$ cat config.mk
export PLATFORM = ihp-sg13g2
export DESIGN_NAME = vga_timing_gen
export DESIGN_NICKNAME = d
export VERILOG_FILES = /design/src/rtl/vga_timing_gen.sv
export SDC_FILE = /design/constraint.sdc
export NUM_CORES = 1
export LEC_CHECK = 0
export BUFFER_PORTS_ARGS = -buffer_cell sg13g2_buf_2
export CAP_MARGIN = 20
export CORE_MARGIN = 18
export CORE_UTILIZATION = 53
export CTS_BUF_LIST = sg13g2_buf_16
export DETAILED_ROUTE_END_ITERATION = 6
export GPL_TIMING_DRIVEN = 1
export PLACE_DENSITY = 0.81
export SETUP_SLACK_MARGIN = 0.15
export SYNTH_ARGS = -nofsm -noshare
export SYNTH_HDL_FRONTEND = slang
export SYNTH_SLANG_ARGS = --single-unit
$ cat constraint.sdc
create_clock -name i_clk -period 1.4 [get_ports i_clk]
set_input_delay 0.42 -clock i_clk [delete_from_list [all_inputs] [get_ports i_clk]]
set_output_delay 0.42 -clock i_clk [all_outputs]
set_load 0.005 [all_outputs]
$ cat src/rtl/vga_timing_gen.sv
// VGA raster timing generator with registered sync/RGB output stage.
// Optional macro VGA_TEST_PATTERN_EN adds an 8-bar colour test pattern selected by i_pattern.
module vga_timing_gen #(
  parameter int   H_ACTIVE  = 640,
  parameter int   H_FP      = 16,
  parameter int   H_SYNC    = 96,
  parameter int   H_BP      = 48,
  parameter int   V_ACTIVE  = 480,
  parameter int   V_FP      = 10,
  parameter int   V_SYNC    = 2,
  parameter int   V_BP      = 33,
  parameter int   CLK_DIV   = 1,
  parameter logic HSYNC_POL = 1'b0,
  parameter logic VSYNC_POL = 1'b0,
  parameter int   XW        = 10,
  parameter int   YW        = 10
) (
  input  logic          i_clk,
  input  logic          i_reset,
  input  logic [7:0]    i_rgb,
  input  logic          i_pattern,
  output logic          o_pixel_en,
  output logic [XW-1:0] o_x,
  output logic [YW-1:0] o_y,
  output logic          o_active,
  output logic          o_line_start,
  output logic          o_frame_start,
  output logic          HSYNC,
  output logic          VSYNC,
  output logic [2:0]    o_Red,
  output logic [2:0]    o_Green,
  output logic [1:0]    o_Blue
);

  localparam int H_TOTAL = H_ACTIVE + H_FP + H_SYNC + H_BP;
  localparam int V_TOTAL = V_ACTIVE + V_FP + V_SYNC + V_BP;
  localparam int DW      = (CLK_DIV > 1) ? $clog2(CLK_DIV) : 1;

  localparam logic [DW-1:0] DIV_LAST     = DW'(CLK_DIV - 1);
  localparam logic [XW-1:0] H_LAST       = XW'(H_TOTAL - 1);
  localparam logic [XW-1:0] H_ACT        = XW'(H_ACTIVE);
  localparam logic [XW-1:0] H_SYNC_START = XW'(H_ACTIVE + H_FP);
  localparam logic [XW-1:0] H_SYNC_END   = XW'(H_ACTIVE + H_FP + H_SYNC);
  localparam logic [YW-1:0] V_LAST       = YW'(V_TOTAL - 1);
  localparam logic [YW-1:0] V_ACT        = YW'(V_ACTIVE);
  localparam logic [YW-1:0] V_SYNC_START = YW'(V_ACTIVE + V_FP);
  localparam logic [YW-1:0] V_SYNC_END   = YW'(V_ACTIVE + V_FP + V_SYNC);

  logic [DW-1:0] div_q;
  logic [XW-1:0] h_q;
  logic [YW-1:0] v_q;
  logic          pixel_en;
  logic          h_last;
  logic          v_last;
  logic          active;
  logic          in_hsync;
  logic          in_vsync;
  logic [7:0]    pix_src;
  logic [7:0]    rgb_q;
  logic          hsync_q;
  logic          vsync_q;

  // Request side is combinational so reset forces the strobes low in the same cycle.
  assign pixel_en = ~i_reset & (div_q == DIV_LAST);
  assign h_last   = (h_q == H_LAST);
  assign v_last   = (v_q == V_LAST);
  assign active   = ~i_reset & (h_q < H_ACT) & (v_q < V_ACT);
  assign in_hsync = (h_q >= H_SYNC_START) && (h_q < H_SYNC_END);
  assign in_vsync = (v_q >= V_SYNC_START) && (v_q < V_SYNC_END);

  always_ff @(posedge i_clk) begin
    if (i_reset) begin
      div_q <= '0;
    end else if (div_q == DIV_LAST) begin
      div_q <= '0;
    end else begin
      div_q <= div_q + 1'b1;
    end
  end

  always_ff @(posedge i_clk) begin
    if (i_reset) begin
      h_q <= '0;
      v_q <= '0;
    end else if (pixel_en) begin
      if (h_last) begin
        h_q <= '0;
        v_q <= v_last ? '0 : v_q + 1'b1;
      end else begin
        h_q <= h_q + 1'b1;
      end
    end
  end

`ifdef VGA_TEST_PATTERN_EN
  localparam logic [XW+2:0] BAR_DIV = (XW+3)'(H_ACTIVE);
  logic [2:0] bar_idx;

  // Bar index is only meaningful inside the active area; blanking masks the rest.
  assign bar_idx = 3'(({3'b000, h_q} << 3) / BAR_DIV);
  assign pix_src = i_pattern ? {{3{bar_idx[2]}}, {3{bar_idx[1]}}, {2{bar_idx[0]}}} : i_rgb;
`else
  logic unused_pattern;
  assign unused_pattern = i_pattern;
  assign pix_src        = i_rgb;
`endif

  // Display side lags the request side by exactly one pixel period.
  always_ff @(posedge i_clk) begin
    if (i_reset) begin
      hsync_q <= ~HSYNC_POL;
      vsync_q <= ~VSYNC_POL;
      rgb_q   <= '0;
    end else if (pixel_en) begin
      hsync_q <= in_hsync ? HSYNC_POL : ~HSYNC_POL;
      vsync_q <= in_vsync ? VSYNC_POL : ~VSYNC_POL;
      rgb_q   <= active ? pix_src : '0;
    end
  end

  assign o_pixel_en    = pixel_en;
  assign o_x           = h_q;
  assign o_y           = v_q;
  assign o_active      = active;
  assign o_line_start  = pixel_en & (h_q == '0);
  assign o_frame_start = pixel_en & (h_q == '0) & (v_q == '0);
  assign HSYNC         = hsync_q;
  assign VSYNC         = vsync_q;
  assign o_Red         = rgb_q[7:5];
  assign o_Green       = rgb_q[4:2];
  assign o_Blue        = rgb_q[1:0];

endmodule

==> results of run 1 <==
-- timing repair --
| item | in CTS | in global routing |
|---|---|---|
| setup buffers | 8 | 9 |
| endpoints found under the setup margin | 8 | 25 |
| pin swaps | 5 | 14 |
| resized for setup | 17 | 18 |
| hold buffers | 0 | 0 |
-- worst reg2reg max path: stages, from the launching register on --
cell and delay, ns:
dfrbpq_1 0.24, nand4_1 0.22, nor4_2 0.20, buf_1 0.14, nand4_1 0.11, buf_2 0.14, xor2_1 0.11, nor2_1 0.10
-- final cells by class --
cell class,instances,area [um2],area share [%]
Sequential cell,31,1530,35.2
Multi-Input combinational cell,107,1210,27.8
Timing Repair Buffer,78,846,19.4
Clock buffer,9,408,9.38
Tie cell,32,232,5.34
Inverter,16,87.1,2.00
Clock inverter,7,38.1,0.876
-- final timing paths --
path	to	cells past startpoint	from
max	o_frame_start	4	o_y[7]$_SDFFE_PP0P_
min	VSYNC$_SDFFE_PP1P_	2	VSYNC$_SDFFE_PP1P_
max reg2reg	o_y[5]$_SDFFE_PP0P_	7	o_x[0]$_SDFFE_PP0P_
min reg2reg	VSYNC$_SDFFE_PP1P_	2	VSYNC$_SDFFE_PP1P_
-- synthesized netlist by cell type --
master    number  share of area [%]
and3_1         3                1.4
tielo          1               0.26
mux2_1         1               0.65
a21o_1         4                1.8
nand2b_1       1               0.32
buf_1          4                1.0
a22oi_1        8                3.1
and2_1         1               0.32
nor4_2         3                2.3
nand2_1        6                1.6
a21oi_1        8                2.6
nor2b_1        3               0.97
xnor2_1        5                2.6
xor2_1         7                3.6
or3_1          3                1.4
o21ai_1        7                2.3
buf_4          1               0.52
or4_1          1               0.52
dfrbpq_1      31                 54
and4_1         2                1.0
inv_1         16                3.1
nor2_1        15                3.9
nand4_1        8                3.1
nor3_1         9                2.9
tiehi          1               0.26
nor4_1         4                1.6
nand3_1        8                2.6
-- where the power goes --
| group | internal, mW | total, mW | switching (mW) |
|---|---|---|---|
| clock network | 0.947 | 1.29 | 0.339 |
| logic | 0.0611 | 0.114 | 0.0533 |
| registers | 1.22 | 1.23 | 0.0119 |
| total | 2.22 | 2.63 | 0.404 |
-- registers in the layout (all words and copies together), names as in the netlist --
register	flops
HSYNC	1
VSYNC	1
div_q	1
o_x	10
o_y	10
rgb_q	8
-- metrics by stage --
step	setup slack (ns)	util, %	instances	instance area (um2)
global placement	-0.0124	71.7	247	3510
finish	-0.0346	88.8	280	4350
CTS	0.0302	84.4	271	4140
detailed placement	-0.0483	71.7	247	3510
floorplan	0.150	-	191	3020
global route	-0.0694	88.8	280	4350
-- kinds of logic (layout without fill, tap and decap cells) --
kind of cell / after synthesis / after routing
and+or+nand+nor: 67 / 67
DFF: 31 / 31
AOI/OAI and AO/OA: 27 / 27
buffers and inverters: 21 / 110
xor gates and xnor gates: 12 / 12
other: 2 / 32
muxes: 1 / 1
-- layer usage --
layer / vias up / global-route usage, %
Metal5: - / 0
Metal4: 0 / 0.360
Metal3: 100 / 9.96
Metal2: 737 / 21.9
Metal1: 793 / -
==> results.tsv, run 1 <==
metric	value	unit
vias_per_cell	5.82	
endpoint_kind	output port	
fill_cells	131	
route.detailed.drc	0	
n_antenna_cell	0	
fin_hold_ws	0.290	ns
ys_types	27	
ir_drop	4.31	mV
wirelength	7250	um
cts_buffer_depth	2	
grt_usage	7.64	%
drive_above_1_share	30.0	%
cts_tree	done	
h-tree-depth	3	
p_per_area	604	mW/mm2
p_leak	81.4	nW
grt_pass1_wl	10200	um
seq_area_frac_synth	54.3	%
min_period	1.43	ns
wl_metal3	2700	um
grt_pass1_vias	1533	
critical_path_class	reg -> out	
die_w	109	um
via_count	1630	
setup_ws	-0.0346	ns
synthMuxAreaShare	0.649	%
antenna_left	0	
required	0.98	ns
avgSynthCellArea	17.4	um2
critPathMaxStageDelay	0.25	ns
critPathMaxFanout	5	
fin_skew	0.00192	ns
drv_slew	0	
gr-total-overflow	0	
crit_buf_inv	1	
boundaryPins	45	
layout_common_cells	buf_2 (48), tiehi (31), dfrbpq_1 (24)	
synth_seq_cells	31	
clock.fmax	697	MHz
synth_compound_area_share	9.78	%
min_period_over_period	102	%
min_path_type	reg -> reg	
start_util	57.1	%
worstSetupStartpointType	flip-flop	
ys_warn_count	1	
fp.dieH	109	um
core	0.00490	mm2
violations	negative setup slack	
syn-cell-area	0.00280	mm2
rsz0062_at_grt	true	
io_buffers	43	
die_area	0.0118	mm2
clock-sinks	31	
rows	18	
final_common_cell	buf_2	
synth_comb_area_leader	simple AND/OR/NAND/NOR gates	
clk-insertion-delay-late	0.16	ns
wl_metal4	745	um
drv_cap	0	
crit_path_cell_trace	or4_1, nor4_2, and3_1, buf_2	
slew_headroom	91.3	%
synthCells	161	
worst-endpoint-arrival	1.01	ns
finish.net_count	286	
antenna_found_initial	0	
first_pass_iters	4	
grt_max_degree	9	
wl_per_cell	25.9	um
cts-root-buf	buf_16	
drv_fanout	0	
wl_metal2	3800	um
drtIter0Drc	165	
hold_violations	0	
syn2layout_area_growth	55.5	%
cts_buffers	9	
yosys.area_share.simple	23.9	%
status	finished, violations left	
globalplace.congestion	0.541	
fin_tns_setup	-0.0364	ns
p_total	2.63	mW
cp_top_family	simple AND/OR/NAND/NOR gates	
clk_pin_slew	0.02	ns
synth-xor-area-share	6.23	%
worst_pin_slew	0.217	ns
slowest_stage	or4_1	
setup_violations	2	
hpwl	4210	um
top_layer	Metal4	
tap_cells	0	
r2r_setup_slack	0	ns
Note: power is estimated with default switching activity, not from simulation.
==> inputs of run 2 (changes only) <==
--- a/config.mk
+++ b/config.mk
@@ -13,7 +13,7 @@
 export DETAILED_ROUTE_END_ITERATION = 6
 export GPL_TIMING_DRIVEN = 1
 export PLACE_DENSITY = 0.81
-export SETUP_SLACK_MARGIN = 0.15
+export SETUP_SLACK_MARGIN = 0.2
 export SYNTH_ARGS = -nofsm -noshare
 export SYNTH_HDL_FRONTEND = slang
 export SYNTH_SLANG_ARGS = --single-unit
==> results.tsv, run 2 (synthesis gave the netlist of run 1 again) <==
metric	value	unit
p_per_area	597	mW/mm2
rows	18	
violations	negative setup slack	
utilization	90.0	%
min_path_type	reg -> reg	
min_period	1.42	ns
fin_tns_setup	-0.0359	ns
worstSetupStartpointType	input port	
setup_violations	2	
hold_violations	0	
setup_ws	-0.0247	ns
wl_metal2	4310	um
clock.fmax	702	MHz
worst_pin_slew	0.242	ns
power.share.switching	15.7	%
endpoint_kind	flip-flop	
clk_pin_slew	0.02	ns
multiInputGateArea	0.00120	mm2
route.detailed.drc	0	
layout_common_cells	buf_2 (48), buf_1 (33), tiehi (31)	
wl_per_cell	28.0	um
grt_pass1_vias	1497	
grt_max_degree	9	
intPower	2.22	mW
cp_top_family	buffers and inverters	
min_period_over_period	102	%
drv_fanout	0	
grt_usage	7.96	%
hpwl	4280	um
critical_path_class	in -> reg	
required	1.43	ns
final_common_cell	buf_2	
ir_drop	5.76	mV
start_util	57.1	%
syn2layout_area_growth	57.7	%
wirelength	8140	um
core	0.00490	mm2
power.switching	413	uW
crit_buf_inv	6	
cts_buffer_depth	2	
slew_headroom	90.4	%
clockPowerShare	49.0	%
slowest_stage	buf_2	
crit_path_cell_trace	buf_16, buf_2, buf_16, nor4_2, buf_1, nand4_1, buf_2, buf_1, o21ai_1, a21oi_1	
cts-root-buf	buf_16	
worst-endpoint-arrival	1.45	ns
p_comb_share	4.4	%
boundaryPins	45	
clock-sinks	31	
gr-total-overflow	0	
io_buffers	43	
h-tree-depth	3	
wl_metal4	860	um
top_layer	Metal4	
via_count	1790	
seqCellArea	0.00154	mm2
dp_worst_setup_slack	0.0167	ns
critPathMaxStageDelay	0.14	ns
drive_above_1_share	29.9	%
drv_slew	0	
p_leak	78.8	nW
fill_cells	124	
status	finished, violations left	
fp.dieH	109	um
critPathMaxFanout	7	
tap_cells	0	
antenna_found_initial	0	
n_antenna_cell	0	
die_w	109	um
rsz0062_at_grt	true	
design_area	0.00441	mm2
placed_area	0.00348	mm2
clk-insertion-delay-late	0.16	ns
die_area	0.0118	mm2
wl_metal3	2970	um
first_pass_iters	4	
antenna_left	0	
cts_buffers	9	
grt_pass1_wl	10300	um
fin_skew	0.00236	ns
p_total	2.63	mW
cts_tree	done	
vias_per_cell	6.15	
seqPwrFrac	46.7	%
globalplace.congestion	0.524	
finish.net_count	297	
drv_cap	0	
drtIter0Drc	169	
run 2: cell count changes in the layout (fill, tap and decap cells not counted), sizes merged:
cell / change
buf: +11
run 2: power groups by stage:
stage               logic, mW  clock network [mW]  registers (mW)
floorplan              0.0387                   0            1.23
global placement       0.0743                   0            1.23
detailed placement     0.0761                   0            1.23
CTS                    0.0964                1.29            1.23
global route            0.125                1.34            1.23
finish                  0.115                1.29            1.23
run 2: final timing paths:
| path | start | end | slack [ns] | cells after the start |
|---|---|---|---|---|
| max | i_reset | o_y[8]$_SDFFE_PP0P_ | -0.02 | 10 |
| min | rgb_q[3]$_SDFFE_PP0P_ | rgb_q[3]$_SDFFE_PP0P_ | 0.31 | 2 |
| max reg2reg | o_x[0]$_SDFFE_PP0P_ | o_x[9]$_SDFFE_PP0P_ | 0.03 | 7 |
| min reg2reg | rgb_q[3]$_SDFFE_PP0P_ | rgb_q[3]$_SDFFE_PP0P_ | 0.31 | 2 |
run 2: what timing repair did:
item                                   4_1_cts  5_1_grt
setup endpoints to repair                    8       25
pin swaps                                    5       15
setup buffers                               12       21
gates resized for setup                     19       18
endpoints found under the hold margin        0        0
hold buffers                                 0        0
run 2: area by class of cell:
class / instances / share of cell area [%]
Sequential cell: 31 / 34.8
Multi-Input combinational cell: 107 / 27.1
Timing Repair Buffer: 89 / 20.6
Clock buffer: 9 / 9.26
Tie cell: 32 / 5.27
Inverter: 16 / 1.97
Clock inverter: 7 / 0.864
run 2: stage by stage:
stage	hold WS, ns	cells
after floorplan	0.276	191
after global placement	0.279	242
after detailed placement	0.287	242
after CTS	0.294	270
after global routing	0.330	291
final	0.307	291
run 2: worst reg2reg max path, stage delays in order (launching register included):
cell,delay [ns]
dfrbpq_2,0.21
nand4_1,0.16
buf_1,0.12
buf_1,0.10
nor3_1,0.21
nand4_1,0.22
xor2_1,0.14
nor2_1,0.08
run 2: per-layer routing:
layer	up-vias	track usage, %
Metal5	-	0
Metal4	0	0.240
Metal1	814	-
Metal3	124	9.63
Metal2	852	23.9
==> inputs of run 3 (changes only) <==
--- a/config.mk
+++ b/config.mk
@@ -5,12 +5,12 @@
 export SDC_FILE = /design/constraint.sdc
 export NUM_CORES = 1
 export LEC_CHECK = 0
-export BUFFER_PORTS_ARGS = -buffer_cell sg13g2_buf_2
 export CAP_MARGIN = 20
 export CORE_MARGIN = 18
-export CORE_UTILIZATION = 53
+export CORE_UTILIZATION = 61
 export CTS_BUF_LIST = sg13g2_buf_16
 export DETAILED_ROUTE_END_ITERATION = 6
+export DONT_BUFFER_PORTS = 1
 export GPL_TIMING_DRIVEN = 1
 export PLACE_DENSITY = 0.81
 export SETUP_SLACK_MARGIN = 0.2
==> constraint.sdc (replaced) <==
create_clock -name i_clk -period 1.4 [get_ports i_clk]
set_input_delay 0.42 -clock i_clk [delete_from_list [all_inputs] [get_ports i_clk]]
set_output_delay 0.42 -clock i_clk [all_outputs]
set_load 0.02 [all_outputs]
==> results.tsv, run 3 (synthesis gave the netlist of run 1 again) <==
metric	value	unit
status	finished clean	
drive_above_1_share	16.7	%
min_period	1.36	ns
start_util	64.8	%
h-tree-depth	3	
clock-sinks	31	
drv_cap	0	
worst_pin_slew	0.293	ns
wl_metal4	712	um
final_common_cell	tiehi	
cp_top_family	simple AND/OR/NAND/NOR gates	
antenna_left	0	
required	0.98	ns
min_period_over_period	97.2	%
setup_violations	0	
die_w	104	um
endpoint_kind	output port	
core	0.00432	mm2
drtIter0Drc	159	
wl_metal2	3650	um
n_antenna_cell	0	
cts-root-buf	buf_16	
io_buffers	0	
critPathMaxStageDelay	0.25	ns
rsz0062_at_grt	true	
wirelength	7030	um
cts_tree	done	
hold_violations	0	
syn2layout_area_growth	36.9	%
route.detailed.drc	0	
slew_headroom	88.3	%
fin_skew	0.00430	ns
ctsHoldBuffers	0	
clk_pin_slew	0.02	ns
utilization	88.7	%
boundaryPins	45	
drv_fanout	0	
grt_usage	8.06	%
slowest_stage	and4_2	
cts_buffer_depth	2	
critical_path_class	reg -> out	
vias_per_cell	6.48	
wl_per_cell	29.4	um
grt_max_degree	25	
first_pass_iters	4	
die_area	0.0108	mm2
cts_buffers	9	
p_per_area	676	mW/mm2
ir_drop	3.65	mV
via_count	1549	
crit_buf_inv	0	
clk-insertion-delay-late	0.16	ns
fp.dieH	104	um
clock.fmax	735	MHz
critPathMaxFanout	3	
worst-endpoint-arrival	0.94	ns
startpoint	o_x[6]$_SDFFE_PP0P_	
r2r_start	o_x[2]$_SDFFE_PP0P_	
p_leak	68.5	nW
worstSetupStartpointType	flip-flop	
rows	17	
crit_path_cell_trace	nor3_2, and4_2, and3_2	
finish.net_count	246	
grt_pass1_vias	1371	
fin_tns_setup	0	ns
min_path_type	in -> reg	
grt_pass1_wl	9400	um
drv_slew	0	
antenna_found_initial	0	
layout_common_cells	tiehi (31), buf_1 (30), dfrbpq_1 (24)	
globalplace.congestion	0.488	
tap_cells	0	
wl_metal3	2670	um
hpwl	4220	um
gr-total-overflow	0	
min_from	i_reset	
[run 3: cell count changes in the layout (fill, tap and decap cells not counted), sizes merged]
| cell | delta |
|---|---|
| inv | -1 |
| buf | -51 |
[run 3: layer usage]
layer | vias to the layer above | global-route usage (%) | part of all wire (%)
Metal1 | 710 | - | -
Metal2 | 733 | 22.1 | 52
Metal3 | 106 | 11.0 | 38
Metal4 | 0 | 0.777 | 10
Metal5 | - | 0 | 0
[run 3: layout make-up]
cell class                      instances  area, um2
Timing Repair Buffer                   38        325
Multi-Input combinational cell        107       1210
Clock inverter                          6       32.7
Tie cell                               32        232
Inverter                               16       87.1
Sequential cell                        31       1530
Fill cell                             103        488
Clock buffer                            9        408
[run 3: path summary, 6_finish.rpt]
| check | depth (start not counted) | slack, ns | endpoint |
|---|---|---|---|
| setup / recovery | 3 | 0.04 | o_frame_start |
| hold / removal | 1 | 0.32 | o_y[4]$_SDFFE_PP0P_ |
| setup reg to reg | 6 | 0.11 | o_y[2]$_SDFFE_PP0P_ |
| hold reg to reg | 2 | 0.33 | o_x[0]$_SDFFE_PP0P_ |
[run 3: through the flow]
step                setup WS (ns)  instances  hold WS [ns]  total power, mW  area (um2)
global placement            0.110        211         0.313             1.29        3180
global route              0.00178        239         0.313             2.65        3830
CTS                        0.0554        229         0.323             2.57        3690
detailed placement         0.0983        211         0.317             1.30        3180
finish                     0.0395        239         0.319             2.59        3830
floorplan                   0.109        191         0.327             1.28        3040
[run 3: where the power goes]
group / switching [mW] / internal, mW
Clock: 0.335 / 0.944
Sequential: 0.0180 / 1.22
Combinational: 0.0474 / 0.0266
[run 3: repair_timing]
action / 4_1_cts / 5_1_grt
resized for setup: 10 / 11
gates cloned: 0 / 0
endpoints found under the setup margin: 20 / 22
setup buffers: 3 / 10
pin swaps: 5 / 9
